### src/rtl/lfsr5_pkg.sv
// Shared types, constants and step function for the 5-bit LFSR random source.
package lfsr5_pkg;

   localparam int LFSR5_W = 5;

   typedef logic [LFSR5_W-1:0] lfsr5_t;

   localparam lfsr5_t LFSR5_DEFAULT_SEED = 5'h01;

   // Fibonacci step for x^5+x^3+1: shift left, feedback = s[4] ^ s[1].
   function automatic lfsr5_t lfsr5_step(input lfsr5_t s);
      return {s[3:0], s[4] ^ s[1]};
   endfunction

   // Zero is the lockup state, so it can never be a valid seed.
   function automatic lfsr5_t lfsr5_sanitize_seed(input lfsr5_t seed);
      return (seed == '0) ? LFSR5_DEFAULT_SEED : seed;
   endfunction

endpackage

### src/rtl/lfsr5_next.sv
// Combinational next-state for the 5-bit LFSR; usable for look-ahead as well.
module lfsr5_next
   import lfsr5_pkg::*;
(
   input  lfsr5_t s,
   output lfsr5_t s_next
);

   assign s_next = lfsr5_step(s);

endmodule

### src/rtl/lfsr5_rng.sv
// 5-bit maximal-length LFSR random source (period 31) with load and hold.
// Optional lockup recovery from the all-zero state: define LFSR5_LOCKUP_RECOVER_EN.
module lfsr5_rng
   import lfsr5_pkg::*;
#(
   parameter lfsr5_t SEED = LFSR5_DEFAULT_SEED
)(
   input  logic                clk,
   input  logic                reset,
   input  logic                en,
   input  logic                load,
   input  logic [LFSR5_W-1:0]  load_val,
   output logic [LFSR5_W-1:0]  data,
   output logic                wrap
);

   localparam lfsr5_t SEED_EFF = lfsr5_sanitize_seed(SEED);

   lfsr5_t s;
   lfsr5_t s_next;
   lfsr5_t load_eff;
   logic   lockup;

   lfsr5_next u_next (
      .s      (s),
      .s_next (s_next)
   );

`ifdef LFSR5_LOCKUP_RECOVER_EN
   assign load_eff = (load_val == '0) ? SEED_EFF : load_val;
   assign lockup   = (s == '0);
`else
   assign load_eff = load_val;
   assign lockup   = 1'b0;
`endif

   // Priority: reset > load > lockup recovery > step > hold.
   always_ff @(posedge clk) begin
      if (reset) begin
         s <= SEED_EFF;
      end else if (load) begin
         s <= load_eff;
      end else if (lockup) begin
         s <= SEED_EFF;
      end else if (en) begin
         s <= s_next;
      end
   end

   assign data = s;
   assign wrap = (s == SEED_EFF);

endmodule

### config.mk
export PLATFORM = ihp-sg13g2
export DESIGN_NAME = lfsr5_rng
export DESIGN_NICKNAME = d
export VERILOG_FILES = /design/src/rtl/lfsr5_pkg.sv /design/src/rtl/lfsr5_next.sv /design/src/rtl/lfsr5_rng.sv
export SDC_FILE = /design/constraint.sdc
export NUM_CORES = 1
export LEC_CHECK = 0
export BUFFER_PORTS_ARGS = -buffer_cell sg13g2_buf_2
export CAP_MARGIN = 20
export CORE_AREA = 18 18 81 84
export CTS_BUF_LIST = sg13g2_buf_8
export DETAILED_ROUTE_END_ITERATION = 10
export DIE_AREA = 0 0 99 102
export GPL_TIMING_DRIVEN = 0
export PLACE_DENSITY = 0.3
export SYNTH_ARGS = -nofsm -noshare
export SYNTH_HDL_FRONTEND = slang
export SYNTH_SLANG_ARGS = --single-unit
### constraint.sdc
create_clock -name clk -period 0.8 [get_ports clk]
set_input_delay 0.16 -clock clk [delete_from_list [all_inputs] [get_ports clk]]
set_output_delay 0.16 -clock clk [all_outputs]
set_load 0.05 [all_outputs]
==> results.yml, run 1 <==
outcome:
  outcome: "finished, violations left"
  failed_checks: "setup timing"
placed_design:
  placed_cells: 48
  io_buffers: 13
  place.gp.congestion: 0.464
  dpl.hpwl_um: 993
synthesis:
  synthDistinctLibCells: 12
  ys_top_cells_by_area: "dfrbpq_1 48%, mux2_1 14%, o21ai_1 8.9%"
  muxShareOfSynthArea: 0.143
  avgSynthCellArea_um2: 16.9
  seq_area_frac_synth: 0.482
  yosys_warnings: 1
  synth_top_area_share: 0.482
  synth_cells: 30
  synthTopCellsByCount: "5 x dfrbpq_1, 5 x nor2_1, 5 x o21ai_1"
  synth_compound_area_frac: 0.132
  synth_xor_area_frac: 0.0286
  synth_top_flop_cell: "dfrbpq_1"
  synth_area_um2: 508
  synthSimpleGateAreaFrac: 0.182
  ys_ff_latch: 5
  synth_area_leader_cell: "dfrbpq_1"
  synth_comb_area_leader: "simple AND/OR/NAND/NOR gates"
sta:
  drv_fanout: 0
  relSlewSlack: 0.939
  worst_pin_slew_ns: 0.152
  rsz0062_at_grt: "yes"
  fin_skew_ns: 0.000308
  layout_worst_path_cycle_share: 1.01
  fin_setup_tns_ns: -0.0120
  max_freq_mhz: 1230
  fin_ws_ns: -0.0120
  setup_viol: 1
  hold_viol: 0
  period_minus_slack_ns: 0.812
  drv_slew: 0
  whs_ns: 0.205
global_routing:
  track_usage: 0.0188
  first_global_vias: 285
  grt_max_degree: 9
  grt_overflow_total: 0
  grt_pass1_wl_mm: 1.91
  antenna_found_initial: 0
critical_path:
  crit_required_ns: 0.64
  reg2reg_slack_ns: 0.09
  startpoint_type: "register"
  r2r_end: "data[0]"
  slowest_stage: "dfrbpq_2"
  end_kind: "output pin"
  critPathMaxFanout: 2
  r2r-start: "data[1]"
  cp_num_cells: 3
  r2r_cells: 4
  crit_end: "wrap"
  crit_buf_inv: 1
  path_delay_family: "simple AND/OR/NAND/NOR gates"
  cp_cell_sequence: "nor4_2 -> and2_2 -> buf_8"
  cp_data_arrival_time_ns: 0.65
  slowest_delay_ns: 0.18
  path_class: "reg2out"
  crit_start: "data[2]"
clock_network:
  cts_hold_buf: 0
  cts_tree: "done"
  clockBufferDepth: 2
  insertion_delay_ns: 0.12
  cts_buffers: 3
  cts.sinks: 5
  cts.htree.levels: 1
  path_clk_slew_ns: 0.02
  root_buffer: "buf_8"
power:
  pwr_density_cell_nw_per_um2: 1110
  power_w: 0.000875
  peakVddDrop_v: 0.00404
  sw_frac_of_total: 0.198
  p_leak_nw: 204
  pwr-share-clk: 0.414
  p_comb_frac: 0.164
  power_frac_seq: 0.422
  power_switching_w: 0.000173
  p_int_w: 0.000702
cells_and_area:
  final_nets: 64
  drive_gt1_frac: 0.407
  area_growth_pct: 54.6
  n_antenna_cell: 0
  finalNonFillerCells: 54
  largest_reg_flops: 5
floorplanning:
  die_w_um: 99
  die_h_um: 102
  initial_core_util: 0.127
  die_area_um2: 10100
  ios: 15
  row_count: 17
  tap_cells: 0
  coreArea_um2: 4010
routing:
  dr.first_iter.drc_count: 3
  drc: 0
  dr.pass1.iters: 2
  ant_nets: 0
  num_vias: 252
  wl_per_cell_um: 22.7
  totalWireLength_mm: 1.23
  avgViaCountPerCell: 4.67
flow_run:
  drv_cap: 0
hold_path:
  hp-class: "in2reg"
-- area by class of cell --
class                           instances  area (um^2)
Fill cell                             297         3220
Multi-Input combinational cell         23          259
Sequential cell                         5          250
Timing Repair Buffer                   16          154
Clock buffer                            3         70.8
Tie cell                                5         36.3
Buffer                                  1         9.07
Clock inverter                          1         5.44
-- power groups by stage --
| stage | combinational [W] | sequential, W | clock (W) |
|---|---|---|---|
| floorplan | 0.0000565 | 0.000401 | 0 |
| global placement | 0.000128 | 0.000375 | 0 |
| detailed placement | 0.000129 | 0.000374 | 0 |
| CTS | 0.000146 | 0.000370 | 0.000370 |
| global route | 0.000157 | 0.000372 | 0.000389 |
| finish | 0.000144 | 0.000370 | 0.000362 |
-- routing by layer --
layer   GRT usage  wire length, um  vias to the layer above
Metal5          0                0                        -
Metal4          0                0                        0
Metal3     0.0320              560                        0
Metal2     0.0442              668                      101
Metal1          -                -                      151
-- stage by stage --
stage          utilization  worst slack, ns  instance area (um^2)
6_report             0.196          -0.0120                   786
5_1_grt              0.196          -0.0509                   786
4_1_cts              0.196          -0.0149                   786
3_5_place_dp         0.167           0.0110                   670
3_3_place_gp         0.165         -0.00658                   662
2_1_floorplan            -          0.00569                   544
-- worst min-delay path by stage --
stage          startpoint  endpoint  depth (start not counted)
5_1_grt             reset   data[4]                          2
6_report            reset   data[3]                          2
3_3_place_gp        reset   data[3]                          2
2_1_floorplan       reset   data[1]                          1
3_5_place_dp         load   data[0]                          2
4_1_cts              load   data[0]                          2
-- repair_timing --
action,4_1_cts,5_1_grt
setup endpoints to repair,1,1
gates resized for setup,3,0
pin swaps,2,0
setup buffers,2,0
-- layout by cell type, fill, tap and decap left out, drive strengths merged --
cell	Yosys	layout
a21o	1	1
a21oi	1	1
and2	1	1
buf	1	20
dfrbpq	5	5
inv	0	1
mux2	4	4
nand2b	4	4
nor2	5	5
nor4	1	1
o21ai	5	5
tiehi	1	5
xnor2	1	1
-- cell families (layout without fill, tap and decap cells) --
kind of cell / count (synthesis) / in the layout
flops: 5 / 5
xor+xnor: 1 / 1
other cells: 1 / 5
simple gates: 11 / 11
mux: 4 / 4
buf+inv: 1 / 21
compound gates: 7 / 7
Note: power is estimated with default switching activity, not from simulation.
==> inputs of run 2 (changes only) <==
Settings changed: ABC_AREA set to 1, PLACE_DENSITY 0.3 to 0.31.
==> results.yml, run 2 <==
outcome:
  failed_checks: "setup timing"
  outcome: "finished, violations left"
global_routing:
  grt_max_degree: 9
  first_global_vias: 369
  grt_overflow_total: 0
  antenna_found_initial: 0
  grt_pass1_wl_mm: 2.25
  track_usage: 0.0225
synthesis:
  synth_area_um2: 555
  synth_cells: 44
  seq_area_frac_synth: 0.441
  yosysMostFrequentCell: "nand2_1"
  synth_top_flop_cell: "dfrbpq_1"
  synth_top_area_share: 0.441
  synth_area_leader_cell: "dfrbpq_1"
  synthDistinctLibCells: 11
  yosys_warnings: 1
  synthTopCellsByCount: "14 x nand2_1, 8 x nor2b_1, 6 x nand3_1"
  ys_ff_latch: 5
  avgSynthCellArea_um2: 12.6
  ys_top_cells_by_area: "dfrbpq_1 44%, nand2_1 18%, nor2b_1 13%"
sta:
  fin_skew_ns: 0.00122
  fin_ws_ns: -0.0221
  period_minus_slack_ns: 0.822
  hold_viol: 0
  relSlewSlack: 0.944
  drv_slew: 0
  layout_worst_path_cycle_share: 1.03
  max_freq_mhz: 1220
  drv_fanout: 0
  worst_pin_slew_ns: 0.141
  fin_setup_tns_ns: -0.0221
  setup_viol: 1
  rsz0062_at_grt: "yes"
floorplanning:
  die_h_um: 102
  tap_cells: 0
  row_count: 17
  die_area_um2: 10100
  coreArea_um2: 4010
  ios: 15
  initial_core_util: 0.138
  die_w_um: 99
cells_and_area:
  largest_reg_flops: 5
  area_growth_pct: 55.6
  nFillCells: 308
  layout_common_cells: "14 x nand2_1, 13 x buf_2, 8 x nor2b_1"
  layout_commonest_cell: "nand2_1"
  final_nets: 82
  n_antenna_cell: 0
  drive_gt1_frac: 0.319
critical_path:
  end_kind: "output pin"
  path_class: "reg2out"
  startpoint_type: "register"
  critPathMaxFanout: 2
  crit_required_ns: 0.64
  cp_data_arrival_time_ns: 0.66
placed_design:
  io_buffers: 14
  place.gp.congestion: 0.458
  post-place-ws_ns: 0.000829
  dpl.hpwl_mm: 1.16
power:
  p_leak_nw: 197
  pwr_density_cell_nw_per_um2: 1020
  peakVddDrop_v: 0.0115
routing:
  dr.first_iter.drc_count: 12
  ant_nets: 0
  avgViaCountPerCell: 4.57
  wl_per_cell_um: 19.6
  totalWireLength_mm: 1.41
  num_vias: 329
  dr.pass1.iters: 3
  drc: 0
clock_network:
  cts.htree.levels: 1
  cts.sinks: 5
  cts_hold_buf: 0
  clockBufferDepth: 2
  cts_tree: "done"
  cts_buffers: 3
  path_clk_slew_ns: 0.02
  root_buffer: "buf_8"
  insertion_delay_ns: 0.12
hold_path:
  hp-class: "in2reg"
flow_run:
  drv_cap: 0
run 2: cell type report:
class | count | area (um^2) | share of cell area
inverters | 5 | 29.0 | 0.0336
flip-flops and latches | 5 | 250 | 0.290
multi-input cells | 33 | 287 | 0.332
repair buffers | 20 | 185 | 0.214
clock buffers | 3 | 70.8 | 0.0819
clock inverters | 1 | 5.44 | 0.00630
tie cells | 5 | 36.3 | 0.0420
run 2: worst max-delay path: stages (launching register included):
cell      delay (ns)
dfrbpq_2        0.18
nand2b_1        0.11
nor4_2          0.13
buf_8           0.13
run 2: routing by layer:
metal / wire length (um) / GRT usage / up-vias / part of all wire
Metal1: - / - / 193 / -
Metal2: 797 / 0.0602 / 132 / 0.56
Metal3: 601 / 0.0327 / 4 / 0.43
Metal5: 0 / 0 / - / 0
Metal4: 13 / 0 / 0 / 0.0092
run 2: where the power goes:
part	switching [W]	internal [W]	total, W
logic	0.0000809	0.0000585	0.000139
clock network	0.0000930	0.000278	0.000372
registers	0.00000850	0.000357	0.000366
run 2: cell families after synthesis:
group           count (synthesis)  share of synthesized area
flops                           5                      0.441
other cells                     1                     0.0131
buf+inv                         5                     0.0490
simple gates                   32                      0.480
compound gates                  1                     0.0163
run 2: what timing repair did:
action                                  4_1_cts  5_1_grt
setup buffers                                 7        0
pin swaps                                     1        0
gates resized for setup                       4        0
hold endpoints to repair                      0        0
endpoints found under the setup margin        1        2
run 2: worst paths after layout:
kind	startpoint	end	slack (ns)	depth (start not counted)
max	data[1]	wrap	-0.02	3
min	reset	data[0]	0.23	3
max reg2reg	data[1]	data[0]	0.04	7
min reg2reg	data[0]	data[0]	0.34	2
run 2: stage by stage:
stage | utilization | cell area, um^2 | hold slack [ns] | cells | power (W)
floorplan | - | 599 | 0.273 | 48 | 0.000441
global placement | 0.181 | 726 | 0.346 | 62 | 0.000489
detailed placement | 0.181 | 726 | 0.347 | 62 | 0.000488
CTS | 0.217 | 871 | 0.225 | 73 | 0.000889
global route | 0.215 | 864 | 0.238 | 72 | 0.000920
finish | 0.215 | 864 | 0.225 | 72 | 0.000877
==> inputs of run 3 (changes only) <==
Settings changed: BUFFER_PORTS_ARGS -buffer_cell sg13g2_buf_2 to not set, DONT_BUFFER_PORTS set to 1, GPL_TIMING_DRIVEN 0 to not set, PLACE_DENSITY 0.31 to 0.3.
==> results.yml, run 3 (synthesis results as in run 2) <==
cells_and_area:
  seqCellArea_um2: 250
  multiInputGateArea_um2: 287
  largest_reg_flops: 5
  area_growth_pct: 37.6
  n_antenna_cell: 0
  drive_gt1_frac: 0.197
  layout_common_cells: "14 x nand2_1, 8 x nor2b_1, 6 x nand3_1, 6 x buf_1"
  nFillCells: 315
  final_util: 0.190
  final_nets: 71
  layout_commonest_cell: "nand2_1"
global_routing:
  first_global_vias: 333
  antenna_found_initial: 0
  grt_pass1_wl_mm: 2.35
  grt_overflow_total: 0
  grt_max_degree: 9
  track_usage: 0.0240
sta:
  relSlewSlack: 0.913
  setup_viol: 1
  hold_viol: 0
  fin_ws_ns: -0.0346
  drv_slew: 0
  drv_fanout: 0
  fin_setup_tns_ns: -0.0346
  fin_skew_ns: 0.000782
  rsz0062_at_grt: "yes"
  period_minus_slack_ns: 0.835
  layout_worst_path_cycle_share: 1.04
  worst_pin_slew_ns: 0.218
  max_freq_mhz: 1200
critical_path:
  crit_buf_inv: 1
  reg2reg_slack_ns: 0.10
  path_class: "reg2out"
  slowest_delay_ns: 0.18
  critPathMaxFanout: 2
  path_delay_family: "simple AND/OR/NAND/NOR gates"
  r2r_end: "data[2]"
  startpoint_type: "register"
  cp_data_arrival_time_ns: 0.67
  end_kind: "output pin"
  crit_start: "data[1]"
  crit_end: "wrap"
  crit_required_ns: 0.64
  r2r_cells: 5
  slowest_stage: "dfrbpq_2"
  cp_cell_sequence: "nand2b_1 -> nor4_2 -> buf_8"
  cp_num_cells: 3
  r2r-start: "data[1]"
clock_network:
  cts.htree.levels: 1
  clockBufferDepth: 2
  cts.sinks: 5
  insertion_delay_ns: 0.12
  cts_buffers: 3
  path_clk_slew_ns: 0.02
  root_buffer: "buf_8"
  cts_tree: "done"
routing:
  dr.first_iter.drc_count: 8
  drc: 0
  wl_per_cell_um: 23.9
  totalWireLength_mm: 1.46
  ant_nets: 0
  avgViaCountPerCell: 4.72
  num_vias: 288
  dr.pass1.iters: 2
power:
  pwr_density_cell_nw_per_um2: 1120
  p_leak_nw: 202
  peakVddDrop_v: 0.00445
outcome:
  failed_checks: "setup timing"
  outcome: "finished, violations left"
floorplanning:
  die_area_um2: 10100
  initial_core_util: 0.138
  coreArea_um2: 4010
  ios: 15
  row_count: 17
  tap_cells: 0
  die_h_um: 102
  die_w_um: 99
hold_path:
  min_path_cells: 2
  hp-class: "in2reg"
placed_design:
  place.gp.congestion: 0.460
  io_buffers: 0
  dpl.hpwl_mm: 1.19
flow_run:
  drv_cap: 0
[run 3: layout make-up]
cell class,count,area share
flip-flops and latches,5,0.328
inverters,5,0.0380
tie cells,5,0.0475
clock inverters,1,0.00713
multi-input cells,33,0.375
clock buffers,3,0.0926
repair buffers,9,0.112
[run 3: through the flow]
stage / hold slack [ns] / cell area [um^2] / setup WS [ns] / instances / total power (W)
5_1_grt: 0.159 / 764 / -0.0815 / 61 / 0.000899
6_report: 0.157 / 764 / -0.0346 / 61 / 0.000856
4_1_cts: 0.156 / 777 / -0.0526 / 63 / 0.000868
3_5_place_dp: 0.279 / 660 / 0.0263 / 54 / 0.000478
2_1_floorplan: 0.273 / 599 / -0.146 / 48 / 0.000441
3_3_place_gp: 0.279 / 660 / 0.0354 / 54 / 0.000479
[run 3: how the worst min path moves through the flow]
stage,start,end
4_1_cts,reset,data[0]
2_1_floorplan,reset,data[0]
3_3_place_gp,reset,data[0]
6_report,reset,data[0]
3_5_place_dp,reset,data[0]
5_1_grt,reset,data[0]
[run 3: routing by layer]
metal,GRT usage,vias up,routed length (um)
Metal1,-,168,-
Metal2,0.0592,120,804
Metal3,0.0386,0,654
Metal4,0,0,0
Metal5,0,-,0
[run 3: repair_timing]
action	CTS	global route
endpoints found under the setup margin	1	4
gates resized for setup	2	1
pin swaps	1	0
hold buffers	0	0
setup buffers	5	0
[run 3: where the power goes]
group          switching, W  total, W  internal (W)
combinational     0.0000716  0.000115     0.0000436
clock             0.0000958  0.000375      0.000279
sequential       0.00000873  0.000366      0.000357
total              0.000176  0.000856      0.000680
